## src/rtl/mem_access_unit.sv

```systemverilog
// RV32I memory-access stage: byte/half/word loads with extension, and stores
// with sub-word read-modify-write. Optional `MISALIGN_TRAP_EN faults misaligned accesses.
module mem_access_unit #(
    parameter int MEM_BYTES = 64
) (
    input  logic        Clk,
    input  logic        Rst,
    input  logic        req_valid,
    output logic        req_ready,
    input  logic        is_load,
    input  logic        is_store,
    input  logic [2:0]  funct3,
    input  logic [31:0] addr,
    input  logic [31:0] wdata,
    output logic [31:0] mem_addr,
    output logic [31:0] mem_wdata,
    output logic        mem_read,
    output logic        mem_write,
    input  logic [31:0] mem_rdata,
    output logic        stall,
    output logic [31:0] load_data,
    output logic        load_valid,
    output logic        fault
);

    typedef enum logic {IDLE, RMW_WR} state_t;

    localparam logic [32:0] MEM_LIMIT = 33'(MEM_BYTES);

    state_t      state_q, state_d;
    logic [31:0] load_data_q, load_data_d;
    logic        load_valid_q, load_valid_d;
    logic        fault_q, fault_d;
    logic [31:0] merge_q, merge_d;
    logic [31:0] rmw_addr_q, rmw_addr_d;

    logic        accept;
    logic        f3_ok_load;
    logic        f3_ok_store;
    logic [32:0] size;
    logic        range_bad;
    logic        misalign;
    logic        bad;
    logic [31:0] load_ext;

    assign req_ready  = (state_q == IDLE);
    assign stall      = ~req_ready;
    assign load_data  = load_data_q;
    assign load_valid = load_valid_q;
    assign fault      = fault_q;

    always_comb begin
        // Gating with Rst keeps the memory quiet while reset is held low.
        accept      = req_valid && (state_q == IDLE) && Rst;
        f3_ok_load  = (funct3 == 3'b000) || (funct3 == 3'b001) || (funct3 == 3'b010) ||
                      (funct3 == 3'b100) || (funct3 == 3'b101);
        f3_ok_store = (funct3 == 3'b000) || (funct3 == 3'b001) || (funct3 == 3'b010);

        case (funct3[1:0])
            2'b00:   size = 33'd1;
            2'b01:   size = 33'd2;
            default: size = 33'd4;
        endcase
        range_bad = ({1'b0, addr} + size) > MEM_LIMIT;

`ifdef MISALIGN_TRAP_EN
        misalign = ((funct3[1:0] == 2'b01) && addr[0]) ||
                   ((funct3[1:0] == 2'b10) && (addr[1:0] != 2'b00));
`else
        misalign = 1'b0;
`endif

        bad = (is_load && is_store) ||
              (is_load && !f3_ok_load) ||
              (is_store && !f3_ok_store) ||
              ((is_load || is_store) && (range_bad || misalign));

        case (funct3)
            3'b000:  load_ext = {{24{mem_rdata[7]}}, mem_rdata[7:0]};
            3'b001:  load_ext = {{16{mem_rdata[15]}}, mem_rdata[15:0]};
            3'b100:  load_ext = {24'd0, mem_rdata[7:0]};
            3'b101:  load_ext = {16'd0, mem_rdata[15:0]};
            default: load_ext = mem_rdata;
        endcase

        state_d      = state_q;
        load_data_d  = load_data_q;
        load_valid_d = 1'b0;
        fault_d      = 1'b0;
        merge_d      = merge_q;
        rmw_addr_d   = rmw_addr_q;
        mem_addr     = 32'd0;
        mem_wdata    = 32'd0;
        mem_read     = 1'b0;
        mem_write    = 1'b0;

        case (state_q)
            IDLE: begin
                if (accept) begin
                    if (bad) begin
                        fault_d = 1'b1;
                    end else if (is_load) begin
                        mem_addr     = addr;
                        mem_read     = 1'b1;
                        load_data_d  = load_ext;
                        load_valid_d = 1'b1;
                    end else if (is_store) begin
                        mem_addr = addr;
                        if (funct3 == 3'b010) begin
                            mem_wdata = wdata;
                            mem_write = 1'b1;
                        end else begin
                            mem_read   = 1'b1;
                            rmw_addr_d = addr;
                            merge_d    = funct3[0] ? {mem_rdata[31:16], wdata[15:0]}
                                                   : {mem_rdata[31:8], wdata[7:0]};
                            state_d    = RMW_WR;
                        end
                    end
                end
            end
            RMW_WR: begin
                if (Rst) begin
                    mem_addr  = rmw_addr_q;
                    mem_wdata = merge_q;
                    mem_write = 1'b1;
                end
                state_d = IDLE;
            end
            default: state_d = IDLE;
        endcase
    end

    always_ff @(posedge Clk) begin
        if (!Rst) begin
            state_q      <= IDLE;
            load_data_q  <= 32'd0;
            load_valid_q <= 1'b0;
            fault_q      <= 1'b0;
            merge_q      <= 32'd0;
            rmw_addr_q   <= 32'd0;
        end else begin
            state_q      <= state_d;
            load_data_q  <= load_data_d;
            load_valid_q <= load_valid_d;
            fault_q      <= fault_d;
            merge_q      <= merge_d;
            rmw_addr_q   <= rmw_addr_d;
        end
    end

endmodule

```

## config.mk

```make
export PLATFORM = ihp-sg13g2
export DESIGN_NAME = mem_access_unit
export DESIGN_NICKNAME = d
export VERILOG_FILES = /design/src/rtl/mem_access_unit.sv
export SDC_FILE = /design/constraint.sdc
export NUM_CORES = 1
export LEC_CHECK = 0
export ABC_CLOCK_PERIOD_IN_PS = 2600
export BUFFER_PORTS_ARGS = -buffer_cell sg13g2_buf_2
export CORE_ASPECT_RATIO = 0.75
export CORE_MARGIN = 20
export CORE_UTILIZATION = 35
export CTS_BUF_LIST = sg13g2_buf_8
export DETAILED_ROUTE_END_ITERATION = 8
export GPL_TIMING_DRIVEN = 1
export PLACE_DENSITY = 0.7
export SKIP_CTS_REPAIR_TIMING = 1
export SYNTH_ARGS = -nofsm -noshare
export SYNTH_HDL_FRONTEND = slang
export SYNTH_SLANG_ARGS = --single-unit
```

## constraint.sdc

```tcl
create_clock -name Clk -period 2.6 [get_ports Clk]
set_input_delay 0.26 -clock Clk [delete_from_list [all_inputs] [get_ports Clk]]
set_output_delay 0.26 -clock Clk [all_outputs]
set_load 0.005 [all_outputs]
```

## ihp-sg13g2_excerpts/config.mk

```make
# Some lines of ihp-sg13g2/config.mk
# A value set with ?= is a default, which the design's own settings replace.
export DONT_USE_CELLS += \
sg13g2_lgcp_1 \
sg13g2_sighold \
sg13g2_slgcp_1 \
sg13g2_dfrbp_2
export IO_PLACER_V ?= Metal2
export IO_PLACER_H ?= Metal3
export MIN_ROUTING_LAYER    ?= Metal2
export MAX_ROUTING_LAYER    ?= Metal5
```

## ihp-sg13g2_excerpts/tech.lef

```lef
# Some lines of ihp-sg13g2/lef/sg13g2_tech.lef
LAYER Metal1
  TYPE ROUTING ;
  DIRECTION HORIZONTAL ;
  PITCH 0.42 ;
  WIDTH 0.16 ;
END Metal1
LAYER Metal2
  TYPE ROUTING ;
  DIRECTION VERTICAL ;
  PITCH 0.48 ;
  WIDTH 0.20 ;
END Metal2
LAYER Metal3
  TYPE ROUTING ;
  DIRECTION HORIZONTAL ;
  PITCH 0.42 ;
  WIDTH 0.20 ;
END Metal3
LAYER Metal4
  TYPE ROUTING ;
  DIRECTION VERTICAL ;
  PITCH 0.48 ;
  WIDTH 0.20 ;
END Metal4
LAYER Metal5
  TYPE ROUTING ;
  DIRECTION HORIZONTAL ;
  PITCH 0.42 ;
  WIDTH 0.20 ;
END Metal5
# Some lines of ihp-sg13g2/lef/sg13g2_stdcell.lef
SITE CoreSite
  CLASS CORE ;
  SIZE 0.48 BY 3.78 ;
END CoreSite
```

## ihp-sg13g2_excerpts/setRC.tcl

```tcl
# Some lines of ihp-sg13g2/setRC.tcl
# Resistance in kohm and capacitance in pF, per um of wire. Final timing uses extracted values instead.
set_layer_rc -layer Metal2 -resistance 2.53519E-03 -capacitance 1.69121E-04
set_layer_rc -layer Metal3 -resistance 1.54329E-03 -capacitance 1.82832E-04
set_layer_rc -layer Metal4 -resistance 6.31424E-04 -capacitance 1.66454E-04
set_layer_rc -layer Metal5 -resistance 6.84051E-04 -capacitance 8.57431E-05
set_wire_rc -signal -resistance 2.07259E-03 -capacitance 1.73072E-04
set_wire_rc -clock -resistance 2.48603E-03 -capacitance 1.44812E-04
```

## ihp-sg13g2_excerpts/cells.lib

```liberty
/* Parts of the Liberty data used for synthesis and timing (excerpt, values as in the source).
   Cells: for some kinds of gate, the type with the most total area after synthesis of run 1. Some
   cells of the worst setup path after layout of run 1 are included. Delay tables are given for some
   arcs of that path, cut to the rows and columns near its slews and loads. Of an arc's conditions,
   only those that set its delay on the path are kept. The other tables are samples, cut to their
   first index points. Other cells, attributes and tables are omitted. */
/* ihp-sg13g2/lib/sg13g2_stdcell_typ_1p20V_25C.lib */
library (sg13g2_stdcell_typ_1p20V_25C) {
  delay_model : table_lookup;
  capacitive_load_unit (1,pf);
  leakage_power_unit : "1pW";
  time_unit : "1ns";
  voltage_unit : "1V";
  input_threshold_pct_fall : 50;
  input_threshold_pct_rise : 50;
  nom_temperature : 25;
  nom_voltage : 1.2;
  output_threshold_pct_fall : 50;
  output_threshold_pct_rise : 50;
  slew_lower_threshold_pct_fall : 20;
  slew_lower_threshold_pct_rise : 20;
  slew_upper_threshold_pct_fall : 80;
  slew_upper_threshold_pct_rise : 80;
  operating_conditions (sg13g2_stdcell_typ_1p20V_25C) {
    process : 1;
    temperature : 25;
    voltage : 1.2;
  }
  lu_table_template (TIMING_DELAY_7x7ds1) {
    variable_1 : input_net_transition;
    variable_2 : total_output_net_capacitance;
  }
  power_lut_template (passive_POWER_7x1ds1) {
    variable_1 : input_transition_time;
  }
  cell (sg13g2_a21o_1) {
    area : 12.7008;
    pin (X) {
      direction : "output";
      function : "((A1*A2)+B1)";
      timing () {
        related_pin : "A2";
        timing_sense : positive_unate;
        timing_type : combinational;
        when : "!B1";
        cell_rise (TIMING_DELAY_7x7ds1) {
          index_1 ("0.0966, 0.174");
          index_2 ("0.001, 0.0234");
          values ( \
            "0.117911, 0.188922", \
            "0.142171, 0.214277" \
          );
        }
      }
    }
    pin (A1) {
      direction : "input";
      capacitance : 0.00271758;
      rise_capacitance : 0.00270998;
      fall_capacitance : 0.00272519;
    }
    pin (A2) {
      direction : "input";
      capacitance : 0.00280734;
      rise_capacitance : 0.00285139;
      fall_capacitance : 0.00276328;
    }
    pin (B1) {
      direction : "input";
      capacitance : 0.00263163;
      rise_capacitance : 0.00269596;
      fall_capacitance : 0.00256731;
    }
  }
  cell (sg13g2_and2_1) {
    area : 9.072;
    cell_leakage_power : 137.61;
    pin (X) {
      direction : "output";
      function : "(A*B)";
    }
    pin (A) {
      direction : "input";
      capacitance : 0.00254256;
      rise_capacitance : 0.00254437;
      fall_capacitance : 0.00254074;
    }
    pin (B) {
      direction : "input";
      capacitance : 0.00253612;
      rise_capacitance : 0.0025895;
      fall_capacitance : 0.00248274;
    }
  }
  cell (sg13g2_buf_2) {
    area : 9.072;
    pin (X) {
      direction : "output";
      function : "A";
      timing () {
        related_pin : "A";
        timing_sense : positive_unate;
        timing_type : combinational;
        cell_fall (TIMING_DELAY_7x7ds1) {
          index_1 ("0.0186, 0.0966, 0.174");
          index_2 ("0.001, 0.0468");
          values ( \
            "0.0610477, 0.122568", \
            "0.0973287, 0.160149", \
            "0.121182, 0.185907" \
          );
        }
      }
    }
    pin (A) {
      direction : "input";
      capacitance : 0.00261926;
      rise_capacitance : 0.002663;
      fall_capacitance : 0.00257552;
    }
  }
  cell (sg13g2_dfrbpq_1) {
    area : 48.9888;
    cell_leakage_power : 510.516;
    pin (Q) {
      direction : "output";
      function : "IQ";
    }
    pin (CLK) {
      direction : "input";
      capacitance : 0.00276968;
      rise_capacitance : 0.00296935;
      fall_capacitance : 0.00253673;
      internal_power () {
        rise_power (passive_POWER_7x1ds1) {
          index_1 ("0.0186, 0.0966");
          values ( \
            "0.0110468, 0.0106605" \
          );
        }
      }
    }
    pin (D) {
      direction : "input";
      capacitance : 0.00141962;
      rise_capacitance : 0.00140953;
      fall_capacitance : 0.00142972;
    }
    pin (RESET_B) {
      direction : "input";
      capacitance : 0.00508666;
      rise_capacitance : 0.00509659;
      fall_capacitance : 0.00507838;
    }
    ff (IQ,IQN) {
      clear : "RESET_B'";
      clocked_on : "CLK";
      next_state : "D";
    }
  }
  cell (sg13g2_mux2_1) {
    area : 18.144;
    cell_leakage_power : 246.339;
    pin (X) {
      direction : "output";
      function : "(!S*A0)+(S*A1)";
    }
    pin (A0) {
      direction : "input";
      capacitance : 0.00278055;
      rise_capacitance : 0.00282301;
      fall_capacitance : 0.00273808;
    }
    pin (A1) {
      direction : "input";
      capacitance : 0.00288461;
      rise_capacitance : 0.0029269;
      fall_capacitance : 0.00284232;
    }
    pin (S) {
      direction : "input";
      capacitance : 0.00505031;
      rise_capacitance : 0.00509659;
      fall_capacitance : 0.00500403;
    }
  }
  cell (sg13g2_nand2_1) {
    area : 7.2576;
    cell_leakage_power : 81.2456;
    pin (Y) {
      direction : "output";
      function : "!(A*B)";
    }
    pin (A) {
      direction : "input";
      capacitance : 0.00288593;
      rise_capacitance : 0.00292764;
      fall_capacitance : 0.00284422;
    }
    pin (B) {
      direction : "input";
      capacitance : 0.00297812;
      rise_capacitance : 0.00309603;
      fall_capacitance : 0.0028602;
    }
  }
  cell (sg13g2_nor3_2) {
    area : 16.3296;
    pin (Y) {
      direction : "output";
      function : "!(A+B+C)";
      timing () {
        related_pin : "B";
        timing_sense : negative_unate;
        timing_type : combinational;
        cell_rise (TIMING_DELAY_7x7ds1) {
          index_1 ("0.0966, 0.174");
          index_2 ("0.0468, 0.078");
          values ( \
            "0.298488, 0.43628", \
            "0.324675, 0.46273" \
          );
        }
      }
    }
    pin (A) {
      direction : "input";
      capacitance : 0.00575969;
      rise_capacitance : 0.00569391;
      fall_capacitance : 0.00582547;
    }
    pin (B) {
      direction : "input";
      capacitance : 0.0057518;
      rise_capacitance : 0.00575015;
      fall_capacitance : 0.00575344;
    }
    pin (C) {
      direction : "input";
      capacitance : 0.00557185;
      rise_capacitance : 0.00574315;
      fall_capacitance : 0.00540054;
    }
  }
  cell (sg13g2_or4_1) {
    area : 14.5152;
    pin (X) {
      direction : "output";
      function : "(A+B+C+D)";
      timing () {
        related_pin : "A";
        timing_sense : positive_unate;
        timing_type : combinational;
        cell_fall (TIMING_DELAY_7x7ds1) {
          index_1 ("0.174, 0.3294");
          index_2 ("0.0234, 0.039");
          values ( \
            "0.318971, 0.360401", \
            "0.349301, 0.391453" \
          );
        }
      }
    }
    pin (A) {
      direction : "input";
      capacitance : 0.00258785;
      rise_capacitance : 0.00260102;
      fall_capacitance : 0.00257468;
    }
    pin (B) {
      direction : "input";
      capacitance : 0.00249715;
      rise_capacitance : 0.00253225;
      fall_capacitance : 0.00246206;
    }
    pin (C) {
      direction : "input";
      capacitance : 0.00246439;
      rise_capacitance : 0.00251537;
      fall_capacitance : 0.00241342;
    }
    pin (D) {
      direction : "input";
      capacitance : 0.00238229;
      rise_capacitance : 0.00248657;
      fall_capacitance : 0.00227801;
    }
  }
}
```

The excerpt's cells in the synthesized netlist of run 1
{"cell": "dfrbpq_1", "n": 99, "area_um2": 4849.9}
{"cell": "and2_1", "n": 128, "area_um2": 1161.2}
{"cell": "mux2_1", "n": 38, "area_um2": 689.5}
{"cell": "nand2_1", "n": 70, "area_um2": 508.0}
{"cell": "a21o_1", "n": 32, "area_um2": 406.4}
{"cell": "buf_2", "n": 7, "area_um2": 63.5}
{"cell": "nor3_2", "n": 3, "area_um2": 49.0}
{"cell": "or4_1", "n": 1, "area_um2": 14.5}
{"cell": "types not in the excerpt (23)", "n": 210, "area_um2": 2092.0}
{"cell": "total", "n": 588, "area_um2": 9834.0}

Worst setup path after layout of run 1, arc by arc
With extracted wires. A load is pins plus wire; the timer also models wire resistance, so a delay can differ from the table's value at that load.
{"block": "layout_path_start", "path_type": "input-to-output", "port_arrival_ns": 0.2600}
{"cell": "buf_2", "arc": "A to X", "edge_in_out": "fall to fall", "input_wire_delay_ns": 0.0000, "input_slew_ns": 0.0001, "fanout": 2, "load_pF": 0.0131, "arc_delay_ns": 0.0685}
{"cell": "nor4_2", "arc": "A to Y", "edge_in_out": "fall to rise", "input_wire_delay_ns": 0.0002, "input_slew_ns": 0.0316, "fanout": 1, "load_pF": 0.0063, "arc_delay_ns": 0.1474}
{"cell": "nand4_1", "arc": "D to Y", "edge_in_out": "rise to fall", "input_wire_delay_ns": 0.0001, "input_slew_ns": 0.1139, "fanout": 3, "load_pF": 0.0176, "arc_delay_ns": 0.2481}
{"cell": "or4_1", "arc": "A to X", "edge_in_out": "fall to fall", "input_wire_delay_ns": 0.0004, "input_slew_ns": 0.2223, "fanout": 4, "load_pF": 0.0248, "arc_delay_ns": 0.3320}
{"cell": "nor3_2", "arc": "B to Y", "edge_in_out": "fall to rise", "input_wire_delay_ns": 0.0004, "input_slew_ns": 0.1086, "fanout": 8, "load_pF": 0.0523, "arc_delay_ns": 0.3262}
{"cell": "buf_1", "arc": "A to X", "edge_in_out": "rise to rise", "input_wire_delay_ns": 0.0009, "input_slew_ns": 0.3499, "fanout": 8, "load_pF": 0.0345, "arc_delay_ns": 0.2363}
{"cell": "a21o_1", "arc": "A2 to X", "edge_in_out": "rise to rise", "input_wire_delay_ns": 0.0001, "input_slew_ns": 0.1474, "fanout": 1, "load_pF": 0.0054, "arc_delay_ns": 0.1478}
{"cell": "buf_2", "arc": "A to X", "edge_in_out": "rise to rise", "input_wire_delay_ns": 0.0001, "input_slew_ns": 0.0382, "fanout": 1, "load_pF": 0.0106, "arc_delay_ns": 0.0802}
{"block": "layout_path_end", "arrival_ns": 1.8488, "required_ns": 2.3400, "slack_ns": 0.4912}

==> impl_metrics.env, run 1 <==
export IMPL_required_ps=2340
export IMPL_place_area_sq_mm=0.01241
export IMPL_htree_levels=4
export IMPL_seq_area_frac_synth_pct=49.32
export IMPL_io_buffer_count=205
export IMPL_startpoint_type="input pin"
export IMPL_taps=0
export IMPL_drive_gt1_share_pct=25.00
export IMPL_root_buffer="buf_8"
export IMPL_slew_headroom_pct=82.57
export IMPL_dr_first_iter_drc_count=184
export IMPL_drc=0
export IMPL_wl_mm=24.91
export IMPL_dr_wl_metal4_microns=291
export IMPL_ir_worst_vdd_v=0.003318
export IMPL_critPathKind="in -> out"
export IMPL_hold_path_class="in -> reg"
export IMPL_cts_sinks=99
export IMPL_via_per_inst=5.196
export IMPL_crit_path_end_kind="primary output"
export IMPL_synth_compound_area_share_pct=12.05
export IMPL_totalNegativeSetupSlack_ps=0
export IMPL_max_freq_mhz=474.2
export IMPL_hold_viol_final=0
export IMPL_synthCells=588
export IMPL_num_rows=37
export IMPL_areaGrowthSynthToFinish_pct=31.03
export IMPL_grt_pass1_wl_mm=36.97
export IMPL_grt_overflow_total=0
export IMPL_synth_warnings=1
export IMPL_finalInstanceArea_sq_mm=0.01289
export IMPL_power_density_mw_per_mm2=241.5
export IMPL_fanout_violations=1
export IMPL_layout_min_cycle_time_ps=2109
export IMPL_synth_top_area_cell="dfrbpq_1"
export IMPL_cap_violations=0
export IMPL_drtPass1Iterations=5
export IMPL_cts_tree="done"
export IMPL_pre_cts_slack_ps=457.2
export IMPL_dp_cells=910
export IMPL_synth_cell_area_sq_mm=0.009834
export IMPL_cp_max_fo=8
export IMPL_worst_slew_pin_slew_ps=437.0
export IMPL_stdcell_count=940
export IMPL_wl_per_cell_microns=26.49
export IMPL_status="complete, but fails checks"
export IMPL_die_x_microns=233.6
export IMPL_maxSlewViolCount=0
export IMPL_clock_latency_ps=230
export IMPL_place_gp_congestion=0.5851
export IMPL_grt_pass1_vias=5367
export IMPL_synth_distinct_cells=31
export IMPL_clock_skew_ps=2.389
export IMPL_synth_simple_area_share_pct=25.46
export IMPL_via_count=4884
export IMPL_setup_ws_ps=491.2
export IMPL_start_util_pct=36.44
export IMPL_yosysTopAreaCellShare_pct=49.32
export IMPL_avgSynthCellArea_sq_um=16.72
export IMPL_crit_arrival_ps=1850
export IMPL_post_route_period_util_pct=81.11
export IMPL_die_area_sq_mm=0.04325
export IMPL_ios=206
export IMPL_yosys_area_share_xor_xnor_pct=0
export IMPL_cts_inserted_buffers=17
export IMPL_clock_path_buffers=2
export IMPL_coreArea_sq_mm=0.02699
export IMPL_synth_area_leaders="dfrbpq_1 (49%), and2_1 (12%), mux2_1 (7.0%)"
export IMPL_grtUsageTotal_pct=7.699
export IMPL_power_w=0.003111
export IMPL_dp_hpwl_mm=20.78
export IMPL_grt_max_degree=17
export IMPL_setup_viol=0
export IMPL_antenna_found_initial=0
export IMPL_die_y_microns=185.2
export IMPL_antennaDiodeCount=0
export IMPL_muxShareOfSynthArea_pct=7.417
export IMPL_path_clk_slew_ps=30
export IMPL_nNetsFinal=1033
export IMPL_violations="max-fanout violations"
export IMPL_wl_metal3_mm=11.83
export IMPL_metal2Wirelength_mm=12.79
export IMPL_p_leak_nw=934.1
export IMPL_postRouteAntennaNets=0
export IMPL_rsz0062_at_grt="no"
export IMPL_synth_comb_area_leader="simple AND/OR/NAND/NOR gates"
export IMPL_synth_seq_cells=99
cells in the mapped netlist, drive strengths merged:
library cell	number
dfrbpq	99
a21o	32
nand3	2
inv	5
or4	1
nor2	6
or2	5
nand2b	3
nor3	4
a221oi	2
and3	3
nor4	6
nor2b	1
nand3b	1
nand2	70
nand4	41
mux2	40
or3	1
buf	55
a21oi	28
and2	128
o21ai	54
tiehi	1
path summary, 6_finish.rpt:
| path | start | endpoint | slack (ps) | depth (start not counted) |
|---|---|---|---|---|
| setup / recovery | addr[16] | mem_wdata[8] | 490 | 8 |
| hold reg to reg | rmw_addr_q[17] | rmw_addr_q[17] | 270 | 1 |
| hold / removal | mem_rdata[18] | merge_q[18] | 200 | 3 |
| setup reg to reg | state_q | load_data[12] | 950 | 7 |
final cells by class:
cell class              instances  area (sq um)
inverters                       5         27.22
multi-input cells             428          4418
fillers                      1675         14100
flip-flops and latches         99          4850
repair buffers                279          2400
clock buffers                  17         401.0
clock inverters                13         70.76
tie cells                      99         718.5
routing by layer:
layer / track usage (%) / share of wire (%) / up-vias
Metal1: - / - / 2682
Metal2: 17.93 / 51 / 2156
Metal3: 13.36 / 47 / 46
Metal4: 0 / 1.2 / 0
Metal5: 0 / 0 / -
sequential cells by signal, summed over array words and instances (netlist names):
register	flops
load_valid	1
rmw_addr_q	32
state_q	1
load_data	32
merge_q	32
fault	1
cells by family (layout without fill, tap and decap cells):
kind of cell,count (synthesis),in the layout
muxes,40,40
AOI/OAI and AO/OA,116,116
DFF,99,99
and+or+nand+nor,272,272
other,1,99
buffers and inverters,60,314
power breakdown:
group	internal, W	switching (W)	total (W)
logic	0.0000681	0.0000963	0.000165
registers	0.00206	0.000000131	0.00206
clock network	0.000492	0.000394	0.000887
total	0.00262	0.000491	0.00311
cell usage in the layout, fill, tap and decap left out, drive strengths merged:
master,count
and3,3
nor4,6
buf,296
dfrbpq,99
or2,5
nor3,4
nand3,2
a221oi,2
a21oi,28
nand2,70
tiehi,99
or4,1
nor2b,1
mux2,40
nand3b,1
inv,18
and2,128
nand2b,3
or3,1
o21ai,54
nand4,41
nor2,6
a21o,32
through the flow:
stage	util [%]	hold WS, ps
global placement	46.00	263.2
CTS	47.75	165.5
global route	47.75	175.6
finish	47.75	197.8
detailed placement	46.00	264.6
floorplan	-	253.4
worst max-delay path, cell delays in order:
cell and delay, ps:
buf_2 70, nor4_2 150, nand4_1 250, or4_1 330, nor3_2 330, buf_1 240, a21o_1 150, buf_2 80
(Power assumes the default switching activity.)
==> run 2, diff against run 1 <==
--- a/config.mk
+++ b/config.mk
@@ -5,7 +5,8 @@
 export SDC_FILE = /design/constraint.sdc
 export NUM_CORES = 1
 export LEC_CHECK = 0
-export ABC_CLOCK_PERIOD_IN_PS = 2600
+export ABC_AREA = 1
+export ABC_CLOCK_PERIOD_IN_PS = 1920
 export BUFFER_PORTS_ARGS = -buffer_cell sg13g2_buf_2
 export CORE_ASPECT_RATIO = 0.75
 export CORE_MARGIN = 20
@@ -13,7 +14,7 @@
 export CTS_BUF_LIST = sg13g2_buf_8
 export DETAILED_ROUTE_END_ITERATION = 8
 export GPL_TIMING_DRIVEN = 1
-export PLACE_DENSITY = 0.7
+export PLACE_DENSITY = 0.71
 export SKIP_CTS_REPAIR_TIMING = 1
 export SYNTH_ARGS = -nofsm -noshare
 export SYNTH_HDL_FRONTEND = slang
==> constraint.sdc (replaced) <==
create_clock -name Clk -period 1.92 [get_ports Clk]
set_input_delay 0.192 -clock Clk [delete_from_list [all_inputs] [get_ports Clk]]
set_output_delay 0.192 -clock Clk [all_outputs]
set_load 0.005 [all_outputs]
==> run 2 against run 1 <==
The flow still finishes with violations (max-fanout violations). Power up 39%. Wire length up 10%. Utilization down 2.6 points. Global-route usage up 0.068 points. Largest cell class unchanged. First-iteration DRC count up 36%. Clock power up 36%.
==> impl_metrics.env, run 2 <==
export IMPL_status="complete, but fails checks"
export IMPL_violations="max-fanout violations"
export IMPL_pre_cts_slack_ps=11.49
export IMPL_grt_max_degree=17
export IMPL_synth_seq_cells=99
export IMPL_cp_max_fo=8
export IMPL_fanout_violations=1
export IMPL_critPathTopFamily="simple AND/OR/NAND/NOR gates"
export IMPL_crit_path_frequent_cell="buf_2"
export IMPL_post_route_period_util_pct=91.99
export IMPL_areaGrowthSynthToFinish_pct=26.59
export IMPL_nNetsFinal=1301
export IMPL_power_w=0.004340
export IMPL_synth_area_leaders="dfrbpq_1 (44%), nand2_1 (12%), inv_1 (7.8%)"
export IMPL_ios=206
export IMPL_final_common_cell="buf_2"
export IMPL_drc=0
export IMPL_synth_cell_area_sq_mm=0.01106
export IMPL_cts_tree="done"
export IMPL_seq_area_frac_synth_pct=43.85
export IMPL_antenna_found_initial=0
export IMPL_via_per_inst=4.921
export IMPL_antennaDiodeCount=0
export IMPL_io_buffer_count=205
export IMPL_crit_arrival_ps=1570
export IMPL_htree_levels=4
export IMPL_setup_ws_ps=153.8
export IMPL_cts_sinks=99
export IMPL_max_stage_delay_ps=140
export IMPL_clock_path_buffers=2
export IMPL_setup_viol=0
export IMPL_drtPass1Iterations=4
export IMPL_slew_headroom_pct=83.71
export IMPL_r2r_slack_ps=490
export IMPL_wl_mm=27.46
export IMPL_totalNegativeSetupSlack_ps=0
export IMPL_critPathKind="in -> out"
export IMPL_max_freq_mhz=566.2
export IMPL_synth_top_area_cell="dfrbpq_1"
export IMPL_cap_violations=0
export IMPL_crit_path_cell_trace="buf_2, nor2_2, a21oi_1, nor2_1, nand3_1, nand2_1, nand2_2, a21oi_2, buf_1, buf_2, nand4_1, o21ai_1, buf_2"
export IMPL_final_fill_count=2056
export IMPL_synthCells=844
export IMPL_synth_common_cells="nand2_1 (189), inv_1 (159), dfrbpq_1 (99)"
export IMPL_taps=0
export IMPL_root_buffer="buf_8"
export IMPL_grt_pass1_vias=6164
export IMPL_coreArea_sq_mm=0.03099
export IMPL_startpoint_type="input pin"
export IMPL_required_ps=1730
export IMPL_crit_path_end_kind="primary output"
export IMPL_hold_viol_final=0
export IMPL_die_y_microns=194.0
export IMPL_cts_inserted_buffers=17
export IMPL_yosysTopAreaCellShare_pct=43.85
export IMPL_crit_buf_inv=4
export IMPL_layout_min_cycle_time_ps=1766
export IMPL_path_clk_slew_ps=30
export IMPL_p_leak_nw=1099
export IMPL_die_area_sq_mm=0.04757
export IMPL_ir_worst_vdd_v=0.005752
export IMPL_crit_path_top_delay_cell="a21oi_2"
export IMPL_grt_pass1_wl_mm=42.06
export IMPL_synth_warnings=1
export IMPL_grtUsageTotal_pct=7.767
export IMPL_synth_flop_cell="dfrbpq_1"
export IMPL_wl_per_cell_microns=22.73
export IMPL_final_cell_mix="buf_2 (211), nand2_1 (189), inv_1 (172)"
export IMPL_drive_gt1_share_pct=20.86
export IMPL_hold_path_class="in -> reg"
export IMPL_clock_latency_ps=240
export IMPL_via_count=5944
export IMPL_dr_first_iter_drc_count=250
export IMPL_synth_most_common_cell="nand2_1"
export IMPL_start_util_pct=35.69
export IMPL_maxSlewViolCount=0
export IMPL_num_rows=40
export IMPL_grt_overflow_total=0
export IMPL_postRouteAntennaNets=0
export IMPL_power_density_mw_per_mm2=310.0
export IMPL_avgSynthCellArea_sq_um=13.10
export IMPL_worst_slew_pin_slew_ps=408.6
export IMPL_die_x_microns=245.3
export IMPL_dp_hpwl_mm=23.32
export IMPL_place_gp_congestion=0.6012
export IMPL_clock_skew_ps=5.254
export IMPL_synth_distinct_cells=26
==> run 2: cell types whose count changed after synthesis, sizes merged, moves of 38 or more <==
cell / previous run / this run
and2: 128 / 2
inv: 5 / 160
mux2: 40 / 0
nand2: 70 / 202
nor2: 6 / 44
nor2b: 1 / 73
==> run 2: worst paths after layout <==
kind                                     start             end  cells past startpoint
worst max-delay path                 funct3[1]     mem_addr[5]                     13
worst min-delay path                       Rst   load_data[21]                      3
worst max register to register         state_q     merge_q[19]                      7
worst min register to register  rmw_addr_q[11]  rmw_addr_q[11]                      2
==> run 2: cell type report <==
class	count	area (sq um)	share of cell area, %
multi-input cells	519	4489	32.06
tie cells	99	718.5	5.132
flip-flops and latches	99	4850	34.64
repair buffers	301	2589	18.49
clock buffers	17	401.0	2.864
inverters	160	883.6	6.311
clock inverters	13	70.76	0.5054
==> run 2: through the flow <==
stage	hold WS, ps	std cells	instance area [sq um]	utilization [%]
detailed placement	270.2	1177	13510	43.60
global route	181.6	1208	14000	45.18
floorplan	256.7	942	11770	-
CTS	185.1	1207	13980	45.12
global placement	268.7	1177	13510	43.60
finish	199.5	1208	14000	45.18
==> run 2: cells by family after synthesis <==
group           after synthesis  share of synthesized area (%)
other cells                   1                        0.06562
flops                        99                          43.85
compound gates               81                          6.807
buf+inv                     225                          15.50
simple gates                438                          33.78
==> run 2: where the power goes <==
group          internal (W)  switching [W]  total [W]
sequential          0.00281     0.00000495    0.00282
combinational      0.000118       0.000195   0.000313
clock              0.000666       0.000542    0.00121
total               0.00360       0.000742    0.00434
==> run 2: metal layers <==
metal	wire length (microns)	GRT usage, %
Metal4	368	0
Metal3	12720	13.07
Metal2	14380	18.69
Metal5	0	0
==> run 2: worst min-delay path, delay by kind of cell <==
family	cells	cell delay, ps
buffers and inverters	1	120
AND/OR/NAND/NOR	2	90
==> run 3, diff against run 2 <==
--- a/config.mk
+++ b/config.mk
@@ -5,16 +5,16 @@
 export SDC_FILE = /design/constraint.sdc
 export NUM_CORES = 1
 export LEC_CHECK = 0
-export ABC_AREA = 1
 export ABC_CLOCK_PERIOD_IN_PS = 1920
 export BUFFER_PORTS_ARGS = -buffer_cell sg13g2_buf_2
 export CORE_ASPECT_RATIO = 0.75
-export CORE_MARGIN = 20
+export CORE_MARGIN = 17
 export CORE_UTILIZATION = 35
 export CTS_BUF_LIST = sg13g2_buf_8
 export DETAILED_ROUTE_END_ITERATION = 8
 export GPL_TIMING_DRIVEN = 1
-export PLACE_DENSITY = 0.71
+export MAX_ROUTING_LAYER = Metal4
+export PLACE_DENSITY = 0.72
 export SKIP_CTS_REPAIR_TIMING = 1
 export SYNTH_ARGS = -nofsm -noshare
 export SYNTH_HDL_FRONTEND = slang
==> run 3 against run 2 <==
The flow still finishes with violations (max-fanout violations). Cell count fell by 22%. Largest cell class unchanged. Wire length down 12%. First-iteration DRC count down 22%. Register-to-register slack gained 40 ps. Die area shrank 14%. Sequential power hardly changed. Power fell by 3.2%. Combinational power decreased by 29%. Via count shrank 17%. Utilization is 2.9 points higher. Worst hold slack got worse by 71 ps. Fmax decreased by 0.66%.
==> impl_metrics.env, run 3 (same netlist as run 1, synthesis figures left out) <==
export IMPL_path_clk_slew_ps=30
export IMPL_grt_overflow_total=0
export IMPL_via_per_inst=5.229
export IMPL_final_common_cell="buf_2"
export IMPL_cts_sinks=99
export IMPL_start_util_pct=36.44
export IMPL_setup_viol=0
export IMPL_wl_per_cell_microns=25.56
export IMPL_nNetsFinal=1038
export IMPL_cts_tree="done"
export IMPL_layout_min_cycle_time_ps=1778
export IMPL_crit_arrival_ps=1590
export IMPL_cap_violations=0
export IMPL_dr_max_layer_used="Metal4"
export IMPL_critPathKind="in -> out"
export IMPL_finalInstanceArea_sq_mm=0.01296
export IMPL_areaGrowthSynthToFinish_pct=31.83
export IMPL_wl_metal3_mm=11.21
export IMPL_die_y_microns=179.2
export IMPL_clock_latency_ps=240
export IMPL_final_cell_mix="buf_2 (217), and2_1 (128), dfrbpq_1 (99), tiehi (99), nand2_1 (70)"
export IMPL_max_freq_mhz=562.5
export IMPL_io_buffer_count=205
export IMPL_final_fill_count=1677
export IMPL_startpoint_type="input pin"
export IMPL_utilization_pct=48.04
export IMPL_via_count=4941
export IMPL_antennaDiodeCount=0
export IMPL_ios=206
export IMPL_clock_skew_ps=2.544
export IMPL_grt_pass1_vias=5358
export IMPL_crit_buf_inv=5
export IMPL_max_stage_delay_ps=280
export IMPL_place_area_sq_mm=0.01248
export IMPL_drive_gt1_share_pct=26.14
export IMPL_p_leak_nw=928.9
export IMPL_clock_path_buffers=2
export IMPL_hold_path_class="in -> reg"
export IMPL_multi_input_area_sq_mm=0.004418
export IMPL_dr_first_iter_drc_count=194
export IMPL_root_buffer="buf_8"
export IMPL_crit_path_cell_trace="buf_2, nor4_2, nand4_1, buf_2, or4_1, nor3_2, buf_8, buf_1, a21o_1, buf_2"
export IMPL_coreArea_sq_mm=0.02699
export IMPL_power_density_mw_per_mm2=324.1
export IMPL_die_x_microns=227.6
export IMPL_drc=0
export IMPL_grtUsageTotal_pct=10.94
export IMPL_antenna_found_initial=0
export IMPL_dp_hpwl_mm=20.25
export IMPL_grt_pass1_wl_mm=36.09
export IMPL_worst_slew_pin_slew_ps=234.0
export IMPL_fanout_violations=1
export IMPL_cts_inserted_buffers=17
export IMPL_maxSlewViolCount=0
export IMPL_violations="max-fanout violations"
export IMPL_wl_mm=24.15
export IMPL_hold_viol_final=0
export IMPL_post_route_period_util_pct=92.60
export IMPL_status="complete, but fails checks"
export IMPL_grt_max_degree=17
export IMPL_rsz0062_at_grt="no"
export IMPL_die_area_sq_mm=0.04077
export IMPL_ir_worst_vdd_v=0.003723
export IMPL_slew_headroom_pct=90.67
export IMPL_totalNegativeSetupSlack_ps=0
export IMPL_htree_levels=4
export IMPL_metal2Wirelength_mm=12.61
export IMPL_num_rows=37
export IMPL_place_gp_congestion=0.7014
export IMPL_drtPass1Iterations=4
export IMPL_postRouteAntennaNets=0
export IMPL_taps=0
export IMPL_crit_path_end_kind="primary output"
export IMPL_crit_path_top_delay_cell="or4_1"
export IMPL_required_ps=1730
export IMPL_critPathTopFamily="simple AND/OR/NAND/NOR gates"
export IMPL_final_seq_area_sq_mm=0.004850
export IMPL_cp_max_fo=8
export IMPL_dr_wl_metal4_microns=329
export IMPL_crit_path_frequent_cell="buf_2"
==> run 3: cell types whose count changed in the layout (fill, tap and decap cells not counted), sizes merged, moves of 6 or more <==
| cell | change |
|---|---|
| and2 | +126 |
| nand4 | -37 |
| nor2 | -38 |
| a21o | +32 |
| nand2 | -132 |
| inv | -155 |
| buf | -17 |
| nor3 | -24 |
| mux2 | +40 |
| nor2b | -72 |
| o21ai | +6 |
==> run 3: worst reg2reg max path, stage by stage, from the launching register on <==
cell and delay, ps:
dfrbpq_1 170, inv_1 50, nand3_1 190, nor3_2 140
buf_1 230, a21oi_2 210, buf_1 170, and2_1 110
==> run 3: path summary, 6_finish.rpt <==
path | startpoint | to | cells past startpoint | slack, ps
worst max-delay path | addr[16] | mem_wdata[25] | 10 | 140
worst min-delay path | mem_rdata[24] | merge_q[24] | 3 | 130
worst max register to register | state_q | rmw_addr_q[12] | 7 | 530
worst min register to register | rmw_addr_q[15] | rmw_addr_q[15] | 1 | 270
==> run 3: per-stage QoR <==
stage / hold WS [ps] / power (W) / cells / setup WS [ps]
6_report: 128.9 / 0.004202 / 945 / 142.1
5_1_grt: 108.3 / 0.004337 / 945 / 16.65
4_1_cts: 111.0 / 0.004229 / 944 / 95.57
3_5_place_dp: 264.6 / 0.003035 / 914 / 102.8
3_3_place_gp: 262.8 / 0.003032 / 914 / 172.2
2_1_floorplan: 253.4 / 0.002922 / 686 / 459.8
==> run 3: routing by layer <==
| layer | global-route usage [%] | up-vias |
|---|---|---|
| Metal4 | 0 | 0 |
| Metal2 | 18.65 | 2194 |
| Metal1 | - | 2689 |
| Metal5 | - | - |
| Metal3 | 13.41 | 58 |
==> run 3: cell type report <==
type                       count  area share (%)
tie                           99           5.542
multi-input combinational    428           34.08
timing repair buffer         284           19.12
inverter                       5          0.2099
clock buffer                  17           3.093
clock inverter                13          0.5458
sequential                    99           37.41
==> run 3: report_power, final <==
| group | internal [W] | switching [W] |
|---|---|---|
| combinational | 0.0000928 | 0.000128 |
| clock | 0.000666 | 0.000524 |
| sequential | 0.00279 | 0.000000205 |
